`config.mk`:
```
export PLATFORM = ihp-sg13g2
export DESIGN_NAME = fp_unit_arbiter
export DESIGN_NICKNAME = d
export VERILOG_FILES = /design/src/rtl/fp_unit_arbiter.sv
export SDC_FILE = /design/constraint.sdc
export NUM_CORES = 1
export LEC_CHECK = 0
export ABC_AREA = 1
export BUFFER_PORTS_ARGS = -buffer_cell sg13g2_buf_2
export CAP_MARGIN = 15
export CORE_ASPECT_RATIO = 0.7
export CORE_MARGIN = 25
export CORE_UTILIZATION = 55
export DETAILED_ROUTE_END_ITERATION = 8
export PLACE_DENSITY = 0.85
export SLEW_MARGIN = 20
export SYNTH_ARGS = -nofsm -noshare
export SYNTH_HDL_FRONTEND = slang
export SYNTH_SLANG_ARGS = --single-unit
```
`constraint.sdc`:
```
create_clock -name clk -period 1.91 [get_ports clk]
set_clock_uncertainty 0.15 [all_clocks]
set_input_delay 0.0955 -clock clk [delete_from_list [all_inputs] [get_ports clk]]
set_output_delay 0.0955 -clock clk [all_outputs]
set_load 0.01 [all_outputs]
```
`src/rtl/fp_unit_arbiter.sv`:
```
// Shares one FP adder and one FP multiplier among NREQ requesters, each unit behind its own round-robin channel.
// Grant/go one cycle after request, response one cycle after unit finish; a WAIT reaching TIMEOUT aborts with err_valid.
module fp_unit_arbiter #(
  parameter int DBL_WIDTH = 64,
  parameter int NREQ      = 4,
  parameter int TIMEOUT   = 255
) (
  input  logic                      clk,
  input  logic                      rst_n,
  input  logic [NREQ-1:0]           req,
  input  logic [NREQ-1:0]           req_op,
  input  logic [NREQ*DBL_WIDTH-1:0] req_a,
  input  logic [NREQ*DBL_WIDTH-1:0] req_b,
  output logic [NREQ-1:0]           gnt,
  output logic [NREQ-1:0]           rsp_valid,
  output logic [NREQ*DBL_WIDTH-1:0] rsp_data,
  output logic                      err_valid,
  output logic [$clog2(NREQ)-1:0]   err_id,
  output logic                      add_go,
  output logic                      mul_go,
  output logic [DBL_WIDTH-1:0]      add_a,
  output logic [DBL_WIDTH-1:0]      add_b,
  output logic [DBL_WIDTH-1:0]      mul_a,
  output logic [DBL_WIDTH-1:0]      mul_b,
  input  logic                      add_finish,
  input  logic                      mul_finish,
  input  logic [DBL_WIDTH-1:0]      add_r,
  input  logic [DBL_WIDTH-1:0]      mul_r
);
  localparam int IDW = $clog2(NREQ);
  localparam int CW  = $clog2(TIMEOUT + 1);
  localparam logic [CW-1:0]  TO_VAL  = CW'(TIMEOUT);
  localparam logic [IDW-1:0] LAST_ID = IDW'(NREQ - 1);

  typedef enum logic {ST_IDLE, ST_WAIT} state_t;

  // Index 0 is the ADD channel, index 1 the MUL channel.
  state_t                         state  [2];
  logic [IDW-1:0]                 rr_ptr [2];
  logic [IDW-1:0]                 cur_id [2];
  logic [CW-1:0]                  cnt    [2];
  logic [DBL_WIDTH-1:0]           op_a   [2];
  logic [DBL_WIDTH-1:0]           op_b   [2];
  logic [1:0]                     go_q;
  logic                           err_pend;
  logic [IDW-1:0]                 pend_id;
  logic [NREQ-1:0][DBL_WIDTH-1:0] a_v;
  logic [NREQ-1:0][DBL_WIDTH-1:0] b_v;
  logic [NREQ-1:0][DBL_WIDTH-1:0] rsp_q;
  logic [NREQ-1:0]                cand   [2];
  logic [IDW-1:0]                 sel_id [2];
  logic [DBL_WIDTH-1:0]           res    [2];
  logic [1:0]                     sel_vld;
  logic [1:0]                     fin;
  logic [1:0]                     tmo;
  logic [IDW-1:0]                 idx;

  assign a_v     = req_a;
  assign b_v     = req_b;
  assign cand[0] = req & ~req_op;
  assign cand[1] = req & req_op;
  assign fin     = {mul_finish, add_finish};
  assign res[0]  = add_r;
  assign res[1]  = mul_r;

  always_comb begin
    idx     = '0;
    sel_vld = '0;
    tmo     = '0;
    for (int c = 0; c < 2; c++) begin
      sel_id[c] = '0;
      // Scan downward so the last hit is the first requester at or after rr_ptr.
      for (int k = NREQ - 1; k >= 0; k--) begin
        idx = IDW'((int'(rr_ptr[c]) + k) % NREQ);
        if (cand[c][idx]) begin
          sel_vld[c] = 1'b1;
          sel_id[c]  = idx;
        end
      end
      if (state[c] != ST_IDLE) sel_vld[c] = 1'b0;
      tmo[c] = (state[c] == ST_WAIT) && !fin[c] && (cnt[c] == TO_VAL);
    end
  end

  always_ff @(posedge clk) begin
    if (!rst_n) begin
      for (int c = 0; c < 2; c++) begin
        state[c]  <= ST_IDLE;
        rr_ptr[c] <= '0;
        cur_id[c] <= '0;
        cnt[c]    <= '0;
        op_a[c]   <= '0;
        op_b[c]   <= '0;
      end
      go_q      <= '0;
      gnt       <= '0;
      rsp_valid <= '0;
      rsp_q     <= '0;
      err_valid <= 1'b0;
      err_id    <= '0;
      err_pend  <= 1'b0;
      pend_id   <= '0;
    end else begin
      gnt       <= '0;
      go_q      <= '0;
      rsp_valid <= '0;
      for (int c = 0; c < 2; c++) begin
        case (state[c])
          ST_IDLE: begin
            if (sel_vld[c]) begin
              gnt[sel_id[c]] <= 1'b1;
              go_q[c]        <= 1'b1;
              op_a[c]        <= a_v[sel_id[c]];
              op_b[c]        <= b_v[sel_id[c]];
              cur_id[c]      <= sel_id[c];
              cnt[c]         <= '0;
              state[c]       <= ST_WAIT;
            end
          end
          ST_WAIT: begin
            if (fin[c]) begin
              rsp_valid[cur_id[c]] <= 1'b1;
              rsp_q[cur_id[c]]     <= res[c];
            end
            // Finish and timeout both release the channel; finish wins on a tie.
            if (fin[c] || cnt[c] == TO_VAL) begin
              rr_ptr[c] <= (cur_id[c] == LAST_ID) ? '0 : cur_id[c] + 1'b1;
              state[c]  <= ST_IDLE;
            end else begin
              cnt[c] <= cnt[c] + 1'b1;
            end
          end
          default: state[c] <= ST_IDLE;
        endcase
      end

      // Simultaneous timeouts: ADD reports now, MUL is parked one cycle.
      err_valid <= 1'b0;
      if (tmo[0]) begin
        err_valid <= 1'b1;
        err_id    <= cur_id[0];
        if (tmo[1]) begin
          err_pend <= 1'b1;
          pend_id  <= cur_id[1];
        end
      end else if (err_pend) begin
        err_valid <= 1'b1;
        err_id    <= pend_id;
        err_pend  <= 1'b0;
      end else if (tmo[1]) begin
        err_valid <= 1'b1;
        err_id    <= cur_id[1];
      end
    end
  end

  assign rsp_data = rsp_q;
  assign add_go   = go_q[0];
  assign mul_go   = go_q[1];
  assign add_a    = op_a[0];
  assign add_b    = op_b[0];
  assign mul_a    = op_a[1];
  assign mul_b    = op_b[1];

endmodule

```
==> results of run 1 <==
-- flip-flops by register name (all words and copies together), names as in the netlist, 2 cells and up --
signal	flops
rsp_data	256
op_a	128
op_b	128
cnt	16
cur_id	4
gnt	4
rr_ptr	4
rsp_valid	4
err_id	2
go_q	2
pend_id	2
state	2
-- cell usage after synthesis (3+ instances only) --
library cell / n / area (um2)
nand2_1: 826 / 5990
dfrbpq_1: 554 / 27100
nand3_1: 548 / 4970
a21oi_1: 495 / 4490
nand2_2: 400 / 4350
nor2_1: 346 / 2510
nor2b_2: 331 / 4200
o21ai_1: 279 / 2530
nor2_2: 200 / 2180
nor2b_1: 183 / 1660
buf_2: 120 / 1090
inv_1: 117 / 637
buf_1: 85 / 617
buf_8: 72 / 1700
buf_16: 55 / 2490
buf_4: 45 / 653
a221oi_1: 14 / 203
nor3_1: 14 / 127
nand2b_1: 6 / 54.4
nor4_1: 5 / 54.4
inv_4: 3 / 32.7
nand2b_2: 3 / 43.5
nand3b_1: 3 / 38.1
-- where the power goes --
part	switching [mW]	internal (mW)
Clock	4.43	7.46
Sequential	0.990	17.7
Combinational	8.10	6.38
-- logic make-up (layout without fill, tap and decap cells) --
group / Yosys count / after routing / synth area share [%]
buf+inv: 502 / 2832 / 10.7
compound gates: 791 / 791 / 10.7
xor+xnor: 2 / 2 / 0.0427
simple gates: 2873 / 2873 / 38.6
flops: 554 / 554 / 39.9
other cells: 1 / 563 / 0.0107
-- worst max-delay path by stage --
| stage | endpoint | slack, ns |
|---|---|---|
| after floorplan | op_a[0][10] | 0.28 |
| after global placement | op_b[0][81] | -0.03 |
| after detailed placement | op_a[0][120] | -0.32 |
| after CTS | op_b[0][77] | -0.02 |
| after global routing | op_b[0][75] | -0.46 |
| final | op_b[0][75] | -0.42 |
-- stage by stage --
step | instance area [um2] | TNS (ns) | power, mW
6_report | 103000 | -22.32 | 45.1
5_1_grt | 103000 | -42.92 | 45.6
4_1_cts | 99000 | -0.0190 | 40.7
3_5_place_dp | 83600 | -14.60 | 28.4
3_3_place_gp | 83500 | -0.0393 | 28.2
2_1_floorplan | 72000 | 0 | 24.8
-- routing by layer --
layer   up-vias  share of wire (%)  track usage, %
Metal5        -                2.7           0.573
Metal4     1386                 25            14.0
Metal3     8122                 34            33.0
Metal2    25440                 39            56.6
Metal1    20963                  -               -
-- what timing repair did --
action,in CTS,in global routing
setup buffers,6,89
hold buffers,659,0
endpoints found under the hold margin,527,0
pin swaps,7,239
setup endpoints to repair,187,303
resized for setup,28,487
-- worst register-to-register path: cells and delay by family (launching register included) --
| family | cells | stage delay, ns |
|---|---|---|
| buffers and inverters | 6 | 0.64 |
| and+or+nand+nor | 9 | 1.17 |
| DFF | 1 | 0.22 |
-- layout make-up --
class / count / share of cell area (%)
Clock buffer: 98 / 4.30
Multi-Input combinational cell: 3666 / 33.0
Timing Repair Buffer: 2609 / 31.8
Tie cell: 554 / 3.89
Antenna cell: 9 / 0.0474
Inverter: 125 / 0.772
Sequential cell: 554 / 26.2
==> qor.yml, run 1 <==
synthesis:
  netlist_area_um2: 68000
  syn_inst: 4723
  seq_area_frac_synth_pct: 39.9
  ys_types: 37
  ys_seq_elements: 554
  ys.flop_type: "dfrbpq_1"
  yosys_warnings: 1
  syn_area_per_cell_um2: 14.4
route:
  post_drt_wl_per_cell_um: 48.1
  wirelength_um: 366000
  route.metal3.wl_um: 123000
  vias: 55911
  ant_nets: 0
  firstDrtPassIters: 9
  route.metal4.wl_um: 91200
  via_per_inst: 7.34
  drt-metal2-wl_um: 142000
  drt_iter0_drc: 9806
  drc_errors: 3
layout:
  mostFrequentLayoutCell: "buf_2"
  layout_common_cells: "1324 x buf_2, 749 x nand2_1, 659 x dlygate4sd3_1, 554 x tiehi, 551 x dfrbpq_1"
  multiInputGateArea_um2: 34100
  final_util_pct: 84.7
  fin_cells: 7615
  syn_to_final_growth_pct: 52.0
  layout.nets: 8249
  fill_cells: 3523
  regArea_um2: 27100
  layout-drive-gt1-share_pct: 37.0
setup_path:
  critPathTopFamily: "simple AND/OR/NAND/NOR gates"
  reg2reg_from: "rr_ptr[0][2]"
  worstPathMaxFanout: 8
  path_cells: "buf_8, inv_8, nand3_1, nand4_1, buf_2, nand2_2, nand2_2, nand2_2, buf_16, buf_4, buf_8, nand2_1, nand3_1, nand3_1, nand2_1"
  startpoint: "rr_ptr[0][2]"
  worst_path_largest_cell_delay_ns: 0.29
  path_depth: 15
  critPathCaptureType: "register"
  reg2reg_depth: 15
  r2r_end: "op_b[0][75]"
  cp_slowest_cell: "nand3_1"
  arrival_ns: 2.40
  required_ns: 1.98
  crit_type: "reg -> reg"
  crit_buf_inv: 6
  cp-start-kind: "register"
  r2r_setup_slack_ns: -0.42
clock_tree:
  numCtsBuffers: 87
  clk_latency_ns: 0.36
  cts_root_buffer: "buf_16"
  h-tree-depth: 4
  cts_sinks: 554
  clk_pin_slew_worst_paths_ns: 0.04
  clockBufferDepth: 3
  cts_tree: "done"
sta:
  fmax_mhz: 429
  drv_slew: 0
  rsz0062_at_grt: "yes"
  finalHoldViolCount: 0
  period_minus_slack_ns: 2.33
  max_slew_margin_pct: 85.8
  fanout_violations: 1
  setup_viol: 236
  holdWs_ns: 0.142
  fin_crit_sh_pct: 122
  fin_ws_ns: -0.420
  tightest_slew_ns: 0.357
floorplan:
  core_um2: 122000
  die_w_um: 470
  io_pins: 1177
  start_util_pct: 55.7
  rows: 77
  tap_cells: 0
  die_h_um: 344
  die-area_um2: 162000
power:
  p_per_area_nw_per_um2: 436
  p_leak_nw: 2440
  vdd_ir_drop_max_mv: 14.8
place:
  gp_congestion: 0.713
  post-place-cells: 6760
  place_ws_ns: -0.322
  dp_hpwl_um: 215000
  io_buffers: 1176
global_routing:
  antenna_found_initial: 9
  grt_pass1_vias: 48133
  grt_max_degree: 17
  grtUsageTotal_pct: 25.0
  grt_pass1_wl_um: 444000
  gr-total-overflow: 0
min_path:
  holdPathStages: 2
  hold_class: "reg -> reg"
  hold_end: "pend_id[0]"
  min_from: "pend_id[0]"
status:
  violations: "design-rule violations, max-fanout violations, negative setup slack"
  status: "finished with violations"
job:
  maxCapViolations: 0
Power figures use the tool's default switching activity.
==> inputs of run 2 (changes only) <==
--- a/config.mk
+++ b/config.mk
@@ -8,12 +8,12 @@
 export ABC_AREA = 1
 export BUFFER_PORTS_ARGS = -buffer_cell sg13g2_buf_2
 export CAP_MARGIN = 15
-export CORE_ASPECT_RATIO = 0.7
-export CORE_MARGIN = 25
-export CORE_UTILIZATION = 55
+export CORE_AREA = 18 18 380 383
 export DETAILED_ROUTE_END_ITERATION = 8
-export PLACE_DENSITY = 0.85
+export DIE_AREA = 0 0 398 401
+export PLACE_DENSITY = 0.81
 export SLEW_MARGIN = 20
 export SYNTH_ARGS = -nofsm -noshare
 export SYNTH_HDL_FRONTEND = slang
 export SYNTH_SLANG_ARGS = --single-unit
+export TNS_END_PERCENT = 10
==> constraint.sdc (replaced) <==
create_clock -name clk -period 2.8 [get_ports clk]
set_clock_uncertainty 0.15 [all_clocks]
set_input_delay 0.14 -clock clk [delete_from_list [all_inputs] [get_ports clk]]
set_output_delay 0.14 -clock clk [all_outputs]
set_load 0.01 [all_outputs]
==> run 2 against run 1 <==
The flow finishes with violations (max-fanout violations). Register-to-register slack better by 0.49 ns. Worst setup slack better by 0.49 ns. Global-route usage down 2.7 points. Critical path depth is the same. Design area decreased by 4.3%. First-iteration DRC count decreased by 30%. Utilization down 9.3 points. Power shrank 36%. Sequential share of layout area grew 1.2 points. Hold slack got worse by 0.10 ns. Combinational power fell by 43%. Critical endpoint is now op_a[0][45]. Largest cell class unchanged.
==> qor.yml, run 2 (synthesized netlist as in run 1, its figures left out) <==
global_routing:
  grt_pass1_wl_um: 400000  # -9.9%
  grt_max_degree: 17  # unchanged
  gr-total-overflow: 0  # unchanged
  grtUsageTotal_pct: 22.4  # -2.7 points
  grt_pass1_vias: 46759  # -2.9%
  antenna_found_initial: 3  # -6
setup_path:
  crit_top_cell: "nand2_2"
  cp_slowest_cell: "dlygate4sd3_1"
  path_cells: "buf_1, nand3_1, and2_1, o21ai_1, nand2b_2, nand3_1, buf_8, buf_2, buf_1, nor2b_2, nor2_2, dlygate4sd3_1, nand2_2, nand2_2, nand2_2"
  worstPathMaxFanout: 8  # unchanged
  required_ns: 2.87  # +0.89 ns
  worst_path_largest_cell_delay_ns: 0.43  # +0.14 ns
  cp-start-kind: "register"
  arrival_ns: 2.80  # +0.40 ns
  critPathCaptureType: "register"
  crit_type: "reg -> reg"
power:
  p_per_area_nw_per_um2: 290  # -33%
  p_leak_nw: 3100  # +27%
  vdd_ir_drop_max_mv: 10.1  # -32%
floorplan:
  rows: 96  # +25%
  tap_cells: 0  # unchanged
  start_util_pct: 51.9  # -3.8 points
  io_pins: 1177  # unchanged
  die-area_um2: 160000  # -1.4%
  die_h_um: 401  # +16%
  core_um2: 131000  # +7.4%
  die_w_um: 398  # -15%
sta:
  max_slew_margin_pct: 83.7  # -2.1 points
  drv_slew: 0  # unchanged
  finalHoldViolCount: 0  # unchanged
  rsz0062_at_grt: "yes"
  period_minus_slack_ns: 2.73  # +0.404 ns
  fin_crit_sh_pct: 97.7  # -24 points
  fmax_mhz: 366  # -15%
  fanout_violations: 1  # unchanged
  tightest_slew_ns: 0.409  # +0.0522 ns
  setup_viol: 0  # -100%
  holdWs_ns: 0.0383  # -0.104 ns
route:
  firstDrtPassIters: 5  # -4
  wirelength_um: 288000  # -21%
  vias: 50143  # -10%
  drt-metal2-wl_um: 117000  # -18%
  via_per_inst: 6.60  # -10%
  drc_errors: 0  # -3
  post_drt_wl_per_cell_um: 37.9  # -21%
  drt_iter0_drc: 6875  # -30%
  ant_nets: 0  # unchanged
  route.metal4.wl_um: 58100  # -36%
  route.metal3.wl_um: 110000  # -11%
status:
  violations: "max-fanout violations"
  status: "finished with violations"
job:
  maxCapViolations: 0  # unchanged
layout:
  mostFrequentLayoutCell: "buf_2"
  layout.nets: 8241  # -0.097%
  fin_area_um2: 98900  # -4.3%
  fill_cells: 4787  # +36%
  syn_to_final_growth_pct: 45.4
  layout_common_cells: "1243 x buf_2, 839 x dlygate4sd3_1, 826 x nand2_1, 554 x tiehi, 553 x dfrbpq_1"
  layout-drive-gt1-share_pct: 30.4  # -6.7 points
  largest_register_ffs: 256  # unchanged
clock_tree:
  clk_pin_slew_worst_paths_ns: 0.03  # about the same
  clockBufferDepth: 3  # unchanged
  clk_latency_ns: 0.34  # -0.02 ns
  h-tree-depth: 4  # unchanged
  cts_sinks: 554  # unchanged
  cts_root_buffer: "buf_16"
  cts_tree: "done"
  numCtsBuffers: 87  # unchanged
place:
  dp_hpwl_um: 186000  # -13%
  gp_congestion: 0.671  # -5.9%
  io_buffers: 1176  # unchanged
  placed_area_um2: 80600  # -3.6%
min_path:
  hold_class: "in -> reg"
## run 2: changes by cell type in the layout (fill, tap and decap cells not counted), moves of 5 or more
cell           before   now
nor2b_2           371   331
nor2_1            317   346
buf_4              90    12
nor2b_1           143   183
buf_16            169    98
nand2_2           477   400
inv_1             112   117
buf_2            1324  1243
nor2_2            229   200
antennanp           9     2
dlygate4sd3_1     659   839
buf_8             133     9
buf_1             332   498
nand2_1           749   826
## run 2: cell type report
| cell class | count | area (um2) | area share, % |
|---|---|---|---|
| diodes | 2 | 10.9 | 0.0110 |
| clock buffers | 98 | 4450 | 4.49 |
| inverters | 125 | 755 | 0.763 |
| multi-input cells | 3666 | 33600 | 33.9 |
| flip-flops and latches | 554 | 27100 | 27.4 |
| tie cells | 554 | 4020 | 4.06 |
| repair buffers | 2601 | 29000 | 29.3 |
## run 2: power by group
group,switching (mW),total (mW),internal [mW]
clock,2.77,7.85,5.08
combinational,4.59,8.22,3.63
sequential,0.569,12.7,12.1
total,7.92,28.7,20.8
## run 2: final timing paths
| check | start | end | slack [ns] | cells past startpoint |
|---|---|---|---|---|
| setup / recovery | rr_ptr[0][0] | op_a[0][45] | 0.07 | 15 |
| hold / removal | req_b[169] | op_b[0][105] | 0.04 | 5 |
| setup reg to reg | rr_ptr[0][0] | op_a[0][45] | 0.07 | 15 |
| hold reg to reg | pend_id[0] | pend_id[0] | 0.14 | 2 |
## run 2: per-stage QoR
step	worst slack [ns]	std cells	power (mW)	utilization [%]	TNS, ns
2_1_floorplan	1.17	5276	16.9	-	0
3_3_place_gp	0.458	6650	18.5	61.5	0
3_5_place_dp	0.333	6650	18.6	61.5	0
4_1_cts	0.0157	7586	27.7	75.3	0
5_1_grt	-0.0294	7598	29.3	75.4	-0.0515
6_report	0.0657	7600	28.7	75.4	0
## run 2: critical path: cells and delay by family, from the launching register on
family,cells,cell delay (ns)
and+or+nand+nor,9,0.91
AOI/OAI and AO/OA,1,0.15
DFF,1,0.27
buffers and inverters,5,1.11
## run 2: layer usage
layer | global-route usage, % | share of wire [%] | up-vias
Metal3 | 30.5 | 38 | 5825
Metal2 | 52.3 | 41 | 22957
Metal4 | 9.79 | 20 | 420
Metal1 | - | - | 20941
Metal5 | 0.227 | 0.97 | -
## run 2: timing repair
| action | CTS | global route |
|---|---|---|
| gates resized for setup | 0 | 26 |
| setup buffers | 0 | 11 |
| hold buffers | 838 | 1 |
| endpoints found under the setup margin | 0 | 191 |
| hold endpoints to repair | 520 | 1 |
